`src/rtl/dma_axi_w_feeder.sv`:
```
// Feeder stage for the DMA AXI write master: buffers source words in a FWFT FIFO
// and presents them to the master as INCR bursts of at most burst_len+1 beats.

`ifndef AXI_ADDR_W
`define AXI_ADDR_W 32
`endif
`ifndef AXI_LEN_W
`define AXI_LEN_W 8
`endif

module dma_axi_w_feeder #(
  parameter int DMA_DATA_W      = 32,
  parameter int ADDR_W          = `AXI_ADDR_W,
  parameter int LEN_W           = 16,
  parameter int FIFO_DEPTH_LOG2 = 4
) (
  input  logic                    clk,
  input  logic                    rst,
  input  logic                    start,
  input  logic [ADDR_W-1:0]       base_addr,
  input  logic [LEN_W-1:0]        total_words,
  input  logic [`AXI_LEN_W-1:0]   burst_len,
  output logic                    busy,
  output logic                    done,
  input  logic                    in_valid,
  input  logic [DMA_DATA_W-1:0]   in_data,
  input  logic [DMA_DATA_W/8-1:0] in_strb,
  output logic                    in_ready,
  output logic                    valid,
  output logic [ADDR_W-1:0]       addr,
  output logic [DMA_DATA_W-1:0]   wdata,
  output logic [DMA_DATA_W/8-1:0] wstrb,
  output logic [`AXI_LEN_W-1:0]   dma_len,
  input  logic                    ready,
  input  logic                    dma_ready
);

  localparam int STRB_W = DMA_DATA_W / 8;
  localparam int BL_W   = `AXI_LEN_W;
  localparam int DEPTH  = 1 << FIFO_DEPTH_LOG2;
  localparam int CNT_W  = FIFO_DEPTH_LOG2 + 1;
  localparam int PTR_W  = FIFO_DEPTH_LOG2;

  typedef enum logic [2:0] {
    S_IDLE,
    S_WAIT_DATA,
    S_BURST,
    S_WAIT_RESP,
    S_FINISH
  } state_t;

  state_t             state_q, state_d;
  logic               busy_q, busy_d;
  logic               done_q, done_d;
  logic               valid_q, valid_d;
  logic [ADDR_W-1:0]  addr_q, addr_d;
  logic [BL_W-1:0]    dma_len_q, dma_len_d;
  logic [BL_W-1:0]    burst_len_q, burst_len_d;
  logic [BL_W-1:0]    beat_cnt_q, beat_cnt_d;
  logic [LEN_W-1:0]   total_q, total_d;
  logic [LEN_W-1:0]   remaining_q, remaining_d;
  logic [LEN_W-1:0]   pushed_q, pushed_d;

  logic [DMA_DATA_W-1:0] data_mem [DEPTH];
  logic [STRB_W-1:0]     strb_mem [DEPTH];
  logic [PTR_W-1:0]      wr_ptr_q, rd_ptr_q;
  logic [CNT_W-1:0]      count_q;

  logic               push, pop;
  logic [LEN_W:0]     bl_plus1, rem_ext, beats, count_ext;
  logic               fifo_enough;
  logic [ADDR_W-1:0]  burst_bytes;

  assign in_ready = busy_q & (count_q != CNT_W'(DEPTH)) & (pushed_q < total_q);
  assign push     = in_valid & in_ready;
  assign pop      = ready & (state_q == S_BURST);

  // Burst size is bounded by both the programmed burst length and the words still owed.
  assign bl_plus1    = (LEN_W+1)'(burst_len_q) + (LEN_W+1)'(1);
  assign rem_ext     = (LEN_W+1)'(remaining_q);
  assign beats       = (bl_plus1 < rem_ext) ? bl_plus1 : rem_ext;
  assign count_ext   = (LEN_W+1)'(count_q);
  assign fifo_enough = count_ext >= beats;
  assign burst_bytes = ADDR_W'((BL_W+1)'(dma_len_q) + (BL_W+1)'(1)) * ADDR_W'(STRB_W);

  assign busy    = busy_q;
  assign done    = done_q;
  assign valid   = valid_q;
  assign addr    = addr_q;
  assign dma_len = dma_len_q;
  assign wdata   = data_mem[rd_ptr_q];
  assign wstrb   = strb_mem[rd_ptr_q];

  always_comb begin
    // NOTE: every signal gets a default before the case so no path leaves it unassigned (no latch).
    state_d     = state_q;
    busy_d      = busy_q;
    done_d      = 1'b0;
    valid_d     = valid_q;
    addr_d      = addr_q;
    dma_len_d   = dma_len_q;
    burst_len_d = burst_len_q;
    beat_cnt_d  = beat_cnt_q;
    total_d     = total_q;
    remaining_d = remaining_q;
    pushed_d    = pushed_q + LEN_W'(push);

    unique case (state_q)
      S_IDLE: begin
        if (start) begin
          total_d     = total_words;
          burst_len_d = burst_len;
          remaining_d = total_words;
          addr_d      = base_addr;
          pushed_d    = '0;
          busy_d      = 1'b1;
          state_d     = (total_words == '0) ? S_FINISH : S_WAIT_DATA;
        end
      end
      S_WAIT_DATA: begin
        if (fifo_enough && dma_ready) begin
          dma_len_d  = beats[BL_W-1:0] - BL_W'(1);
          valid_d    = 1'b1;
          beat_cnt_d = '0;
          state_d    = S_BURST;
        end
      end
      S_BURST: begin
        if (ready) begin
          beat_cnt_d  = beat_cnt_q + BL_W'(1);
          remaining_d = remaining_q - LEN_W'(1);
          if (beat_cnt_q == dma_len_q) begin
            valid_d = 1'b0;
            addr_d  = addr_q + burst_bytes;
            state_d = S_WAIT_RESP;
          end
        end
      end
      S_WAIT_RESP: begin
        if (dma_ready) begin
          state_d = (remaining_q == '0) ? S_FINISH : S_WAIT_DATA;
        end
      end
      S_FINISH: begin
        done_d  = 1'b1;
        busy_d  = 1'b0;
        state_d = S_IDLE;
      end
      default: state_d = S_IDLE;
    endcase
  end

  // NOTE: sequential state uses non-blocking assignments so all registers update from pre-edge values.
  always_ff @(posedge clk or posedge rst) begin
    if (rst) begin
      state_q     <= S_IDLE;
      busy_q      <= 1'b0;
      done_q      <= 1'b0;
      valid_q     <= 1'b0;
      addr_q      <= '0;
      dma_len_q   <= '0;
      burst_len_q <= '0;
      beat_cnt_q  <= '0;
      total_q     <= '0;
      remaining_q <= '0;
      pushed_q    <= '0;
    end else begin
      state_q     <= state_d;
      busy_q      <= busy_d;
      done_q      <= done_d;
      valid_q     <= valid_d;
      addr_q      <= addr_d;
      dma_len_q   <= dma_len_d;
      burst_len_q <= burst_len_d;
      beat_cnt_q  <= beat_cnt_d;
      total_q     <= total_d;
      remaining_q <= remaining_d;
      pushed_q    <= pushed_d;
    end
  end

  always_ff @(posedge clk or posedge rst) begin
    if (rst) begin
      wr_ptr_q <= '0;
      rd_ptr_q <= '0;
      count_q  <= '0;
    end else begin
      if (push) wr_ptr_q <= wr_ptr_q + PTR_W'(1);
      if (pop)  rd_ptr_q <= rd_ptr_q + PTR_W'(1);
      unique case ({push, pop})
        2'b10:   count_q <= count_q + CNT_W'(1);
        2'b01:   count_q <= count_q - CNT_W'(1);
        default: count_q <= count_q;
      endcase
    end
  end

  // NOTE: FIFO storage is deliberately not reset; flushing the pointers and count empties it.
  always_ff @(posedge clk) begin
    if (push) begin
      data_mem[wr_ptr_q] <= in_data;
      strb_mem[wr_ptr_q] <= in_strb;
    end
  end

endmodule

```
`config.mk`:
```
export PLATFORM = ihp-sg13g2
export DESIGN_NAME = dma_axi_w_feeder
export DESIGN_NICKNAME = d
export VERILOG_FILES = /design/src/rtl/dma_axi_w_feeder.sv
export SDC_FILE = /design/constraint.sdc
export NUM_CORES = 1
export LEC_CHECK = 0
export BUFFER_PORTS_ARGS = -buffer_cell sg13g2_buf_2
export CELL_PAD_IN_SITES_DETAIL_PLACEMENT = 0
export CELL_PAD_IN_SITES_GLOBAL_PLACEMENT = 1
export CORE_MARGIN = 20
export CORE_UTILIZATION = 35
export DETAILED_ROUTE_END_ITERATION = 16
export GPL_ROUTABILITY_DRIVEN = 0
export GPL_TIMING_DRIVEN = 1
export PLACE_DENSITY_LB_ADDON = 0.1
export SLEW_MARGIN = 30
export SYNTH_ARGS = -nofsm -noshare
export SYNTH_HDL_FRONTEND = slang
export SYNTH_SLANG_ARGS = --single-unit
```
`constraint.sdc`:
```
create_clock -name clk -period 3.08 [get_ports clk]
set_input_delay 0 -clock clk [delete_from_list [all_inputs] [get_ports clk]]
set_output_delay 0 -clock clk [all_outputs]
set_load 0.01 [all_outputs]
```
# ---- After elaboration in Yosys (flattened, before gate mapping)
# Memory sizes are Yosys's and may differ from the RTL's.
# Cells that the tools add are included.
dict set report op_classes {
  magnitude_cmp 3
  n_mux 31
  eq_ne 13
  addsub 11
  reduce_logical 16
  n_bitwise 4
}
# operator n
set op_table {}
lappend op_table {{$mux 32} 3}
lappend op_table {{$mux 16} 5}
lappend op_table {{$pmux 32 s2} 1}
lappend op_table {{$add 32x11->32} 1}
lappend op_table {{$logic_not 16->1} 2}
lappend op_table {{$pmux 16 s2} 1}
lappend op_table {{$mux 3} 7}
lappend op_table {{$add 8x1->9 const B} 2}
lappend op_table {{$add 16x1->16} 1}
lappend op_table {{$ge 5x16->1} 1}
lappend op_table {{$lt 16x16->1} 1}
lappend op_table {{$lt 9x16->1} 1}
lappend op_table {{$mux 8} 2}
lappend op_table {{$pmux 8 s2} 1}
lappend op_table {{$sub 16x1->16 const B} 1}
lappend op_table {{$pmux 3 s4} 1}
lappend op_table {{$pmux 5 s2} 1}
lappend op_table {{$add 4x1->4 const B} 2}
lappend op_table {{$add 8x1->8 const B} 1}
lappend op_table {{$eq 8x8->1} 1}
lappend op_table {{$ne 2x2->1 const B} 4}
lappend op_table {{$reduce_and 4->1} 2}
lappend op_table {{$reduce_bool 2->1} 4}
lappend op_table {{$sub 8x1->8 const B} 1}
lappend op_table {{17 further kinds} 31}
dict set report totals {
  mem_bits_rw 576
  out_inout_bits 80
  reg_bits 123
  elab_cells 94
  n_memories 2
}
# memory words word_bits read_ports rd_clocked_by_memory_dff write_ports line
set mem_list {}
lappend mem_list {data_mem 16 32 1 0 1 64} ;# logic [DMA_DATA_W-1:0] data_mem [DEPTH];
lappend mem_list {strb_mem 16 4 1 0 1 65} ;# logic [STRB_W-1:0] strb_mem [DEPTH];

# ---- Longest topological paths before layout
# Gate-level depths: netlist of the first run.
dict set report logic_depth {
  word_depth 7
  ltp_mapped 16
  mapped_depth_nobuf 9
}

# ---- Worst setup path after synthesis of the first run
# Ideal clock, no wire load.
dict set report synth_path {
  kind {register to register}
  startpoint {register addr_q[13] (netlist: addr[13])}
  endpoint {register addr_q[31] (netlist: addr[31])}
  required_ps 2941
  synth_period_minus_slack_ps 2017
  t_arrival_ps 1878
  path_slack_ps 1063
  stages_incl_launch_ff 16
  path_cell_list {dfrbpq_1 > buf_8 > and3_2 > buf_8 > and4_1 > buf_8 > and4_1 > buf_2 > and2_1 > buf_2 > and4_1 > and3_1 > buf_4 > nand3_1 > or3_1 > a221oi_1}
}
dict set report synth_via {
  elab_chain_len 4
}
# item line
set synth_lines {}
lappend synth_lines {{from (decl)} 56} ;# logic [ADDR_W-1:0] addr_q, addr_d;
lappend synth_lines {{from (signal assigned)} 172} ;# addr_q <= addr_d;
lappend synth_lines {{$add 32x11->32} 134} ;# addr_d = addr_q + burst_bytes;
lappend synth_lines {{$mux 32} 132} ;# if (beat_cnt_q == dma_len_q) begin
lappend synth_lines {{$mux 32} 129} ;# if (ready) begin
lappend synth_lines {{$pmux 32 s2} 108} ;# unique case (state_q)
# Every way passes these cells. The select of a mux whose other input is x is not followed.
# A chain may end at the register's enable or synchronous reset.

# ---- Final worst setup path of the first run
dict set report layout_path {
  startpoint {register count_q[0]}
  endpoint {memory strb_mem[0][0] (netlist name)}
}
dict set report layout_via {
  elab_chain_len 6
}
# item line
set layout_lines {}
lappend layout_lines {{from (decl)} 67} ;# logic [CNT_W-1:0] count_q;
lappend layout_lines {{from (signal assigned)} 191} ;# 2'b10: count_q <= count_q + CNT_W'(1);
lappend layout_lines {{from (signal assigned)} 192} ;# 2'b01: count_q <= count_q - CNT_W'(1);
lappend layout_lines {{from (signal assigned)} 193} ;# default: count_q <= count_q;
lappend layout_lines {{$ne 5x5->1} 74} ;# assign in_ready = busy_q & (count_q != CNT_W'(DEPTH)) & (pushed_q < total_q);
lappend layout_lines {{$and 1x1->1 (2 in series)} 74}
lappend layout_lines {{$and 1x1->1} 75} ;# assign push = in_valid & in_ready;
lappend layout_lines {{$mux 1} 200} ;# if (push) begin
lappend layout_lines {{$mux 1 (implied by the code)} 202} ;# strb_mem[wr_ptr_q] <= in_strb;
lappend layout_lines {{to (decl)} 65}
# Every way passes these cells.

==> results by group, run 1 <==
Timing
  • Slew @ Worst Pin: between 500 and 600 ps
  • Final hold violation count: 0
  • Max-fanout violation count: 1
  • Period utilization: approximately 85%
  • Clock Skew: around 11 ps
  • Slew headroom: around three quarters
  • Fin. max-slew vios: 0
  • Endpoints failing setup: 0
  • Fin crit period: 2620 ps
  • RSZ-0062 raised after global routing: false
  • Setup TNS: 0 ps
  • Max Freq: between 300 and 400 MHz

Floorplanning
  • Num tapcells: 0
  • Initial Util: roughly 35%
  • Ports: ~180
  • CORE AREA: ~180000 µm²
  • Die ar.: around 220000 µm²
  • Die outline height: roughly 470 µm
  • Row cnt: ~110
  • Die width: 465 µm

Placement
  • PortBufs: 177
  • DP HPWL: just under 100000 µm

Synth
  • Synth top cells by count: dfrbpq_1 (699), mux2_1 (600), buf_1 (207)
  • Post-synth top area cell: dfrbpq_1
  • Post-Syn Area: ~63000 µm²
  • Mapped Avg Cell Area: 24.6 µm²
  • Yosys warns: 1
  • Sequential-to-total area share from yosys stat: approximately 54%
  • Most frequent cell after synthesis: dfrbpq_1
  • Area share of the largest cell type after synthesis: a little over half
  • Flip-flop and latch count after synthesis: ~700
  • Area contributors post-synth: dfrbpq_1 (54%), mux2_1 (17%), mux4_1 (11%), buf_8 (2.4%), buf_1 (2.4%)
  • Cells after synthesis: around 2600
  • Top_reg_cell synth: dfrbpq_1
  • Netlist cell types: 42

Min path
  • Worst hold path type: in -> reg
  • Worst hold stages: 3

CTS
  • Setup bufs post-CTS: 0
  • Clock-pin slew on the worst setup and hold paths: ~30 ps
  • CTS Buf Count: 105
  • TritonCTS clock tree: done
  • Worst skew pair latency: ~350 ps
  • Clk buf depth: 3
  • H-tree levels: 4
  • Clock sinks: approximately 700
  • Root buf cell: buf_16

Pwr
  • Leakage: 7000 nW
  • Worst vdd ir: around 0.0083 V
  • Pwr Density: 506 nW/µm²

Worst setup path
  • Crit-path max cell delay: between 500 and 600 ps
  • Crit path max-delay family: simple AND/OR/NAND/NOR gates
  • CP startpoint kind: flip-flop
  • Worst Path Required: about 3300 ps
  • WP data arrival: 2850 ps
  • Worst-path cell chain: nor4_1, a21oi_1, and4_1, o21ai_1, a21oi_2, buf_1, and2_1, nand3_1, buf_1, buf_1, mux2_1
  • Crit path top cell by count: buf_1
  • CP bufs+invs: 3
  • Worst Setup Path Type: reg -> reg
  • Critical Path Stages: 11
  • Crit path capture type: flip-flop
  • Worst Reg-to-Reg Cells: 11
  • CP max FO: 8
  • CP max-delay cell: nor4_1

GRT
  • Largest net degree at the start of global routing: 17
  • Global-route wire length before repair: between 150000 and 200000 µm
  • Gr usage total: 7.63%
  • Overflow left after global routing: 0
  • Vias in the first global route: about 24000
  • Initial antenna violation count: 0

Cells and area
  • Final #Nets: about 3600
  • Synthesis-to-layout area growth: 17.9%
  • Final core occ: 41.8%
  • Ratio of cells with drive above 1 in the final layout: approximately 11%
  • Diode count: 0

Drt
  • Via count: ~22000
  • Average wire per standard cell: 36.3 µm
  • Residual DRC count: 0
  • DR iter-0 viols: roughly 910
  • Metal3 WL: ~60000 µm
  • Metal2 wire length: between 60000 and 70000 µm
  • Vias per inst: 6.11
  • Routed wl Metal4: between 700 and 800 µm
  • First-pass DRT Iterations: 5
  • Routed Antenna Nets: 0
  • DRT Wirelength: ~130000 µm

Outcome
  • Violated checks: max-fanout violations
  • Status: finished with violations

Job
  • Max cap viols: 0
cell usage in the layout (no fill, tap or decap), types with 21 or more instances in the layout:
cell type,count
nor3_1,32
a21oi_1,54
dfrbpq_1,699
nand2b_1,29
buf_16,114
and2_1,29
dlygate4sd3_1,94
a221oi_1,26
mux2_1,600
inv_1,48
o21ai_1,110
nand3_1,42
buf_1,256
nand2_1,73
buf_2,243
xnor2_1,23
mux4_1,180
nor2_1,88
xor2_1,24
tiehi,576
nor2b_1,21
nor4_1,28
flip-flops by register name, summed over array words and instances, names as in the netlist:
register / cells
pushed_q: 16
remaining_q: 16
count_q: 5
dma_len: 8
state_q: 3
beat_cnt_q: 8
valid: 1
rd_ptr_q: 4
addr: 32
total_q: 16
burst_len_q: 8
wr_ptr_q: 4
data_mem: 512
strb_mem: 64
busy: 1
done: 1
kinds of logic (layout without fill, tap and decap cells):
family / after synthesis / in the layout / share of synthesized area, %
flops: 699 / 699 / 54.1
simple gates: 438 / 438 / 6.50
other cells: 1 / 576 / 0.0115
xor+xnor: 47 / 47 / 1.08
buf+inv: 378 / 764 / 6.43
compound gates: 227 / 227 / 3.63
mux: 786 / 786 / 28.2
layout make-up:
type / instances / area [µm²]
Fill cell: 10319 / 104000
Sequential cell: 699 / 34200
Multi-Input combinational cell: 1498 / 25000
Timing Repair Buffer: 601 / 5750
Clock buffer: 114 / 5170
Tie cell: 576 / 4180
Inverter: 49 / 272
worst reg2reg max path, delay by kind of cell, from the launching register on:
kind / cells / stage delay [ps]
simple gates: 4 / 840
buf+inv: 3 / 700
compound gates: 3 / 490
flops: 1 / 240
mux: 1 / 230
what timing repair did:
item,in CTS,in global routing
hold buffers,94,0
gates resized for setup,0,1
endpoints found under the hold margin,431,0
endpoints found under the setup margin,0,7
power breakdown:
group          internal (mW)  switching, mW
registers               18.1           1.76
logic                   5.83           3.85
clock network           5.37           2.82
worst paths after layout:
kind	start	slack, ps	endpoint
worst min register to register	remaining_q[15]	300	remaining_q[15]
worst max register to register	count_q[0]	460	strb_mem[0][0]
max in group asynchronous	rst	1850	wr_ptr_q[1]
worst max-delay path	count_q[0]	460	strb_mem[0][0]
min in group asynchronous	rst	410	remaining_q[4]
worst min-delay path	ready	60	rd_ptr_q[0]
per-stage QoR:
step	hold slack [ps]	cell area (µm²)	instances	power (mW)	setup slack (ps)
floorplan	95.6	67400	3151	27.2	767
finish	59.8	74600	3537	37.8	460
global route	33.9	74600	3537	39.5	179
detailed placement	181	67900	3329	29.8	236
CTS	13.4	74600	3537	38.1	219
global placement	172	67900	3329	29.6	270
layer usage:
layer / track usage (%) / vias up / share of wire (%)
Metal1: - / 11393 / -
Metal2: 17.8 / 10068 / 53
Metal3: 13.1 / 166 / 47
Metal4: 0.0134 / 0 / 0.61
Metal5: 0 / - / 0
No activity file was read; power rests on OpenSTA's default activity.
==> run 2: changes to the inputs <==
Settings changed: ABC_AREA from default to 1, CORE_ASPECT_RATIO from default to 0.8.
==> run 2 against run 1 <==
Net effect: the run still ends with max-fanout violations unresolved; worst hold slack got worse by 10 ps; clock power rose by 0.6%; sequential power fell by 7%; critical path depth rose by 10; routed wire length rose by 13%; cell area rose by 0.81%; die area fell by 2.1%; synthesized cell count rose by 50%; clock skew fell by 1.5 ps; critical endpoint is now state_q[0]; core utilization rose by 1.4 points; register-to-register slack got worse by 160 ps.
==> results by group, run 2 <==
Outcome
  • Status: finished with violations (unchanged)
  • Violated checks: max-fanout violations (unchanged)

Drt
  • Via count: 28164 (was 21627)
  • Routed wl Metal4: 1120 µm (was 782 µm)
  • DRT Wirelength: 145000 µm (was 129000 µm)
  • Average wire per standard cell: 29.0 µm (was 36.3 µm)
  • Metal3 WL: 73000 µm (was 60200 µm)
  • Metal2 wire length: 70700 µm (was 67600 µm)
  • First-pass DRT Iterations: 4 (was 5)
  • Routed Antenna Nets: 0 (unchanged)
  • Residual DRC count: 0 (unchanged)
  • Vias per inst: 5.65 (was 6.11)
  • DR iter-0 viols: 939 (was 909)

Cells and area
  • Footprint of the multi-input gates: 23500 µm² (was 25000 µm²)
  • Most frequent cells in the layout: o21ai_1 (746), nand2_1 (745), dfrbpq_1 (699) (was dfrbpq_1 (699), mux2_1 (600), tiehi (576))
  • Ratio of cells with drive above 1 in the final layout: 8.36% (was 11.1%)
  • Final #Nets: 5080 (was 3628)
  • Synthesis-to-layout area growth: 21.8% (was 17.9%)
  • Register Area: 34200 µm² (unchanged)
  • Max reg flops: 512 (unchanged)
  • Fill cells: 10745 (was 10319)
  • Biggest register: data_mem (unchanged)
  • Final non-filler cell total: 4989 (was 3537)
  • Commonest non-fill, non-tap cell in the layout: o21ai_1 (was dfrbpq_1)
  • Diode count: 0 (unchanged)

Floorplanning
  • Die ar.: 212000 µm² (was 216000 µm²)
  • Ports: 178 (unchanged)
  • Die width: 510 µm (was 465 µm)
  • Die outline height: 416 µm (was 465 µm)
  • Initial Util: 35.5% (about the same)
  • Row cnt: 98 (was 111)
  • CORE AREA: 174000 µm² (was 178000 µm²)
  • Num tapcells: 0 (unchanged)

Timing
  • Slew headroom: 81.0% (was 76.3%)
  • RSZ-0062 raised after global routing: false (unchanged)
  • Final worst setup slack: 300 ps (was 460 ps)
  • Max Freq: 360 MHz (was 382 MHz)
  • Final hold violation count: 0 (unchanged)
  • Fin. max-slew vios: 0 (unchanged)
  • Max-fanout violation count: 1 (unchanged)
  • Period utilization: 90.2% (was 85.1%)
  • Clock Skew: 9.38 ps (was 10.9 ps)
  • Endpoints failing setup: 0 (unchanged)
  • Setup TNS: 0 ps (unchanged)
  • Slew @ Worst Pin: 475 ps (was 594 ps)
  • Fin crit period: 2780 ps (was 2620 ps)

Synth
  • Area contributors post-synth: dfrbpq_1 (55%), o21ai_1 (11%), nand2_1 (8.8%), buf_1 (3.6%), nand3_1 (3.1%) (was dfrbpq_1 (54%), mux2_1 (17%), mux4_1 (11%), buf_8 (2.4%), buf_1 (2.4%))
  • Post-Syn Area: 61700 µm² (was 63300 µm²)
  • Netlist cell types: 37 (was 42)
  • Area share of the largest cell type after synthesis: 55.5% (was 54.1%)
  • Most frequent cell after synthesis: o21ai_1 (was dfrbpq_1)
  • Cells after synthesis: 3868 (was 2576)
  • Synth top cells by count: o21ai_1 (746), nand2_1 (745), dfrbpq_1 (699) (was dfrbpq_1 (699), mux2_1 (600), buf_1 (207))
  • Yosys warns: 1 (unchanged)
  • Mapped Avg Cell Area: 16.0 µm² (was 24.6 µm²)
  • Flip-flop and latch count after synthesis: 699 (unchanged)
  • Post-synth top area cell: dfrbpq_1 (unchanged)
  • Sequential-to-total area share from yosys stat: 55.5% (was 54.1%)
  • Top_reg_cell synth: dfrbpq_1 (unchanged)

GRT
  • Overflow left after global routing: 0 (unchanged)
  • Initial antenna violation count: 0 (unchanged)
  • Gr usage total: 8.74% (was 7.63%)
  • Vias in the first global route: 29738 (was 24031)
  • Global Route Metal2 Usage: 18.7% (was 17.8%)
  • Global-route wire length before repair: 216000 µm (was 191000 µm)
  • Metal4 usage: 0% (was 0.0134%)
  • Largest net degree at the start of global routing: 17 (unchanged)
  • GR Metal3 Demand/Resource: 16.4% (was 13.1%)
  • GRT busiest layer: Metal2 (unchanged)

Worst setup path
  • Worst Path Required: 3310 ps (about the same)
  • Crit path capture type: flip-flop (unchanged)
  • CP startpoint kind: flip-flop (unchanged)
  • Worst Setup Path Type: reg -> reg (unchanged)
  • CP max FO: 8 (unchanged)
  • WP data arrival: 3010 ps (was 2850 ps)

CTS
  • Root buf cell: buf_16 (unchanged)
  • Clock sinks: 699 (unchanged)
  • Worst skew pair latency: 360 ps (was 350 ps)
  • H-tree levels: 4 (unchanged)
  • TritonCTS clock tree: done (unchanged)
  • Clock-pin slew on the worst setup and hold paths: 20 ps (was 30 ps)
  • CTS Buf Count: 105 (unchanged)
  • Clk buf depth: 3 (unchanged)

Pwr
  • Int Power: 26.1 mW (was 29.3 mW)
  • Flop pwr share: 52.0% (was 52.7%)
  • Net Sw Power: 9.53 mW (was 8.42 mW)
  • Leakage: 6540 nW (was 7000 nW)
  • Total power: 35.7 mW (was 37.8 mW)
  • Sw Share: 26.7% (was 22.3%)
  • Pwr Density: 475 nW/µm² (was 506 nW/µm²)
  • Logic pwr share: 24.9% (was 25.6%)
  • Worst vdd ir: 0.0181 V (was 0.00826 V)
  • Clock group share of total power: 23.1% (was 21.7%)

Min path
  • Worst hold path type: in -> async (was in -> reg)

Placement
  • PortBufs: 177 (unchanged)
  • DP HPWL: 109000 µm (was 96900 µm)
  • Worst Setup Slack post-DPL: 286 ps (was 236 ps)
  • Placed Cells: 4774 (was 3329)

Job
  • Max cap viols: 0 (unchanged)
[run 2: cell families after synthesis]
logic type                after synthesis  synth area share, %
muxes                                  26                0.764
xor gates and xnor gates               45                 1.06
buffers and inverters                 534                 6.45
AOI/OAI and AO/OA                    1088                 16.9
and+or+nand+nor                      1475                 19.4
DFF                                   699                 55.5
other                                   1               0.0118
[run 2: final cells by class]
| cell class | instances | area share [%] |
|---|---|---|
| Sequential cell | 699 | 45.5 |
| Clock buffer | 114 | 6.88 |
| Timing Repair Buffer | 768 | 9.23 |
| Multi-Input combinational cell | 2634 | 31.3 |
| Tie cell | 576 | 5.56 |
| Inverter | 198 | 1.51 |
[run 2: power groups by stage]
stage | sequential [mW] | combinational (mW) | clock (mW)
floorplan | 18.2 | 5.98 | 0
global placement | 18.6 | 8.89 | 0
detailed placement | 18.7 | 8.94 | 0
CTS | 18.6 | 9.07 | 8.35
global route | 18.8 | 10.2 | 8.68
finish | 18.6 | 8.88 | 8.24
[run 2: path summary, 6_finish.rpt]
check / from / to / slack [ps] / depth (start not counted)
worst min-delay path: rst / beat_cnt_q[4] / 50 / 2
worst max register to register: burst_len_q[1] / state_q[0] / 300 / 21
worst min register to register: data_mem[12][2] / data_mem[12][2] / 280 / 2
min in group clk: dma_ready / dma_len[7] / 80 / 6
worst max-delay path: burst_len_q[1] / state_q[0] / 300 / 21
max in group asynchronous: rst / addr[1] / 2270 / 5
[run 2: stage by stage]
stage               area (µm²)  hold slack (ps)  util [%]
floorplan                65900             99.4         -
global placement         68400              188      39.4
detailed placement       68400              185      39.4
CTS                      75100             4.04      43.3
global route             75200             34.9      43.3
finish                   75200             49.4      43.3
[run 2: repair_timing]
| action | in CTS | in global routing |
|---|---|---|
| resized for setup | 0 | 0 |
| endpoints found under the setup margin | 0 | 5 |
| setup buffers | 0 | 4 |
| hold endpoints to repair | 271 | 0 |
| hold buffers | 97 | 0 |
[run 2: routing by layer]
metal,up-vias,share of wire [%]
Metal5,-,0
Metal4,0,0.77
Metal3,172,50
Metal2,12812,49
Metal1,15180,-
[run 2: worst max-delay path: stages (launching register included)]
cell and delay, ps:
dfrbpq_1 230, nand3_1 180, inv_2 50, nand3_1 180, nand3b_1 210, xnor2_1 150
a22oi_1 100, nand2_2 70, nand2_2 40, nand3_1 160, buf_1 180, o21ai_1 160
nand2_1 80, o21ai_1 50, nand3_1 110, nand2_2 50, nand2_2 50, nand2_2 40
nand2_2 60, nand2_2 60, dlygate4sd3_1 390, o21ai_1 60
==> run 3: changes to the inputs <==
Settings changed: SLEW_MARGIN 30 to default.
Clock period 3.08 ns to 3.6 ns, I/O delays scaled along.
==> run 3 against run 2 <==
Net effect: the run still ends with max-fanout violations unresolved; flip-flop and latch count stayed put; sequential share of layout area up 0.15 points; routed wire length is 0.49% lower; worst setup slack improved by 390 ps; power decreased by 15%; sequential power down 15%; critical endpoint unchanged.
==> results by group, run 3 (same netlist as run 2, synthesis figures left out) <==
Pwr
  • Leakage: 6550 nW (was 6540 nW)
  • Worst vdd ir: 0.0122 V (was 0.0181 V)
  • Pwr Density: 406 nW/µm² (was 475 nW/µm²)
  • Total power: 30.5 mW (was 35.7 mW)

Cells and area
  • Synthesis-to-layout area growth: 21.4% (was 21.8%)
  • Max reg flops: 512 (unchanged)
  • Register Area: 34200 µm² (unchanged)
  • Most frequent cells in the layout: o21ai_1 (746), nand2_1 (745), dfrbpq_1 (699) (unchanged)
  • Commonest non-fill, non-tap cell in the layout: o21ai_1 (unchanged)
  • Footprint of the multi-input gates: 23500 µm² (unchanged)
  • Ratio of cells with drive above 1 in the final layout: 7.77% (was 8.36%)
  • Fill cells: 10767 (was 10745)
  • Final core occ: 43.1% (was 43.3%)
  • Final #Nets: 5058 (was 5080)
  • Biggest register: data_mem (unchanged)
  • Diode count: 0 (unchanged)

Min path
  • Worst hold stages: 4
  • Worst hold path type: in -> reg (was in -> async)

Drt
  • Via count: 28079 (was 28164)
  • Vias per inst: 5.65 (about the same)
  • Average wire per standard cell: 29.0 µm (about the same)
  • Residual DRC count: 0 (unchanged)
  • DRT Wirelength: 144000 µm (was 145000 µm)
  • DR iter-0 viols: 961 (was 939)
  • Metal2 wire length: 69600 µm (was 70700 µm)
  • First-pass DRT Iterations: 4 (unchanged)
  • Metal3 WL: 73200 µm (was 73000 µm)
  • Routed Antenna Nets: 0 (unchanged)
  • Routed wl Metal4: 1420 µm (was 1120 µm)

Floorplanning
  • CORE AREA: 174000 µm² (unchanged)
  • Initial Util: 35.5% (unchanged)
  • Die width: 510 µm (unchanged)
  • Row cnt: 98 (unchanged)
  • Die ar.: 212000 µm² (unchanged)
  • Ports: 178 (unchanged)
  • Die outline height: 416 µm (unchanged)
  • Num tapcells: 0 (unchanged)

Timing
  • Clock Skew: 10.4 ps (was 9.38 ps)
  • Slew headroom: 78.4% (was 81.0%)
  • Endpoints failing setup: 0 (unchanged)
  • Slew @ Worst Pin: 541 ps (was 475 ps)
  • Final hold violation count: 0 (unchanged)
  • Max-fanout violation count: 1 (unchanged)
  • Fin. max-slew vios: 0 (unchanged)
  • Setup TNS: 0 ps (unchanged)
  • Fin crit period: 2910 ps (was 2780 ps)
  • Min Hold Slack: 77.6 ps (was 49.4 ps)
  • Period utilization: 80.8% (was 90.2%)
  • RSZ-0062 raised after global routing: false (unchanged)
  • Max Freq: 344 MHz (was 360 MHz)

GRT
  • Largest net degree at the start of global routing: 17 (unchanged)
  • Vias in the first global route: 29821 (was 29738)
  • Gr usage total: 8.70% (was 8.74%)
  • Global-route wire length before repair: 215000 µm (was 216000 µm)
  • Initial antenna violation count: 0 (unchanged)
  • Overflow left after global routing: 0 (unchanged)

CTS
  • TritonCTS clock tree: done (unchanged)
  • Setup bufs post-CTS: 0 (unchanged)
  • CTS Buf Count: 105 (unchanged)
  • Clock-pin slew on the worst setup and hold paths: 30 ps (was 20 ps)
  • Clk buf depth: 3 (unchanged)
  • Root buf cell: buf_16 (unchanged)
  • Clock sinks: 699 (unchanged)
  • H-tree levels: 4 (unchanged)
  • Worst skew pair latency: 360 ps (about the same)

Worst setup path
  • Worst Path Required: 3830 ps (was 3310 ps)
  • CP startpoint kind: flip-flop (unchanged)
  • CP max FO: 8 (unchanged)
  • Worst Setup Path Type: reg -> reg (unchanged)
  • Worst Reg-to-Reg Cells: 21 (unchanged)
  • Crit path capture type: flip-flop (unchanged)
  • WP data arrival: 3140 ps (was 3010 ps)

Outcome
  • Status: finished with violations (unchanged)
  • Violated checks: max-fanout violations (unchanged)

Job
  • Max cap viols: 0 (unchanged)

Placement
  • DP HPWL: 109000 µm (about the same)
  • PortBufs: 177 (unchanged)
[run 3: cell count changes in the layout (fill, tap and decap cells not counted)]
cell,delta
buf_2,-21
buf_4,-11
buf_1,+7
dlygate4sd3_1,+2
buf_8,+1
[run 3: worst max-delay path: stages (launching register included)]
cell and delay [ps]:
dfrbpq_1 230, nand3_1 170, inv_2 60, nand3_1 170, nand3b_1 200, xnor2_1 140
a22oi_1 110, nand2_2 70, nand2_2 40, nand3_1 170, buf_1 180, o21ai_1 250
nand2_1 100, o21ai_1 60, nand3_1 120, nand2_2 50, nand2_2 50, nand2_2 40
nand2_2 60, nand2_2 60, dlygate4sd3_1 400, o21ai_1 70
[run 3: repair_timing]
action	in CTS	in global routing
endpoints found under the setup margin	0	0
hold buffers	99	0
hold endpoints to repair	261	0
resized for setup	0	0
[run 3: stage by stage]
step / setup WS (ps) / cells / cell area, µm²
after floorplan: 1290 / 4443 / 65900
after global placement: 820 / 4754 / 68200
after detailed placement: 765 / 4754 / 68200
after CTS: 722 / 4967 / 74900
after global routing: 376 / 4967 / 74900
final: 690 / 4967 / 74900
[run 3: path summary, 6_finish.rpt]
path	start	slack, ps	endpoint
max	burst_len_q[0]	690	state_q[0]
min	in_data[24]	80	data_mem[7][24]
max reg2reg	burst_len_q[0]	690	state_q[0]
min reg2reg	data_mem[9][17]	280	data_mem[9][17]
max in group asynchronous	rst	2660	pushed_q[15]
min in group asynchronous	rst	130	addr[19]
[run 3: layer usage]
layer,vias to the layer above,global-route usage (%),share of wire [%]
Metal5,-,0,0.0083
Metal4,2,0.0255,0.98
Metal3,200,16.4,51
Metal2,12755,18.5,48
Metal1,15122,-,-
[run 3: layout make-up]
| type | instances | area share (%) |
|---|---|---|
| clock buffers | 114 | 6.90 |
| flip-flops and latches | 699 | 45.7 |
| repair buffers | 746 | 8.93 |
| inverters | 198 | 1.52 |
| multi-input cells | 2634 | 31.4 |
| tie cells | 576 | 5.58 |
[run 3: power by group]
| group | internal (mW) | switching (mW) |
|---|---|---|
| Sequential | 14.8 | 1.04 |
| Clock | 4.59 | 2.43 |
| Combinational | 2.91 | 4.65 |
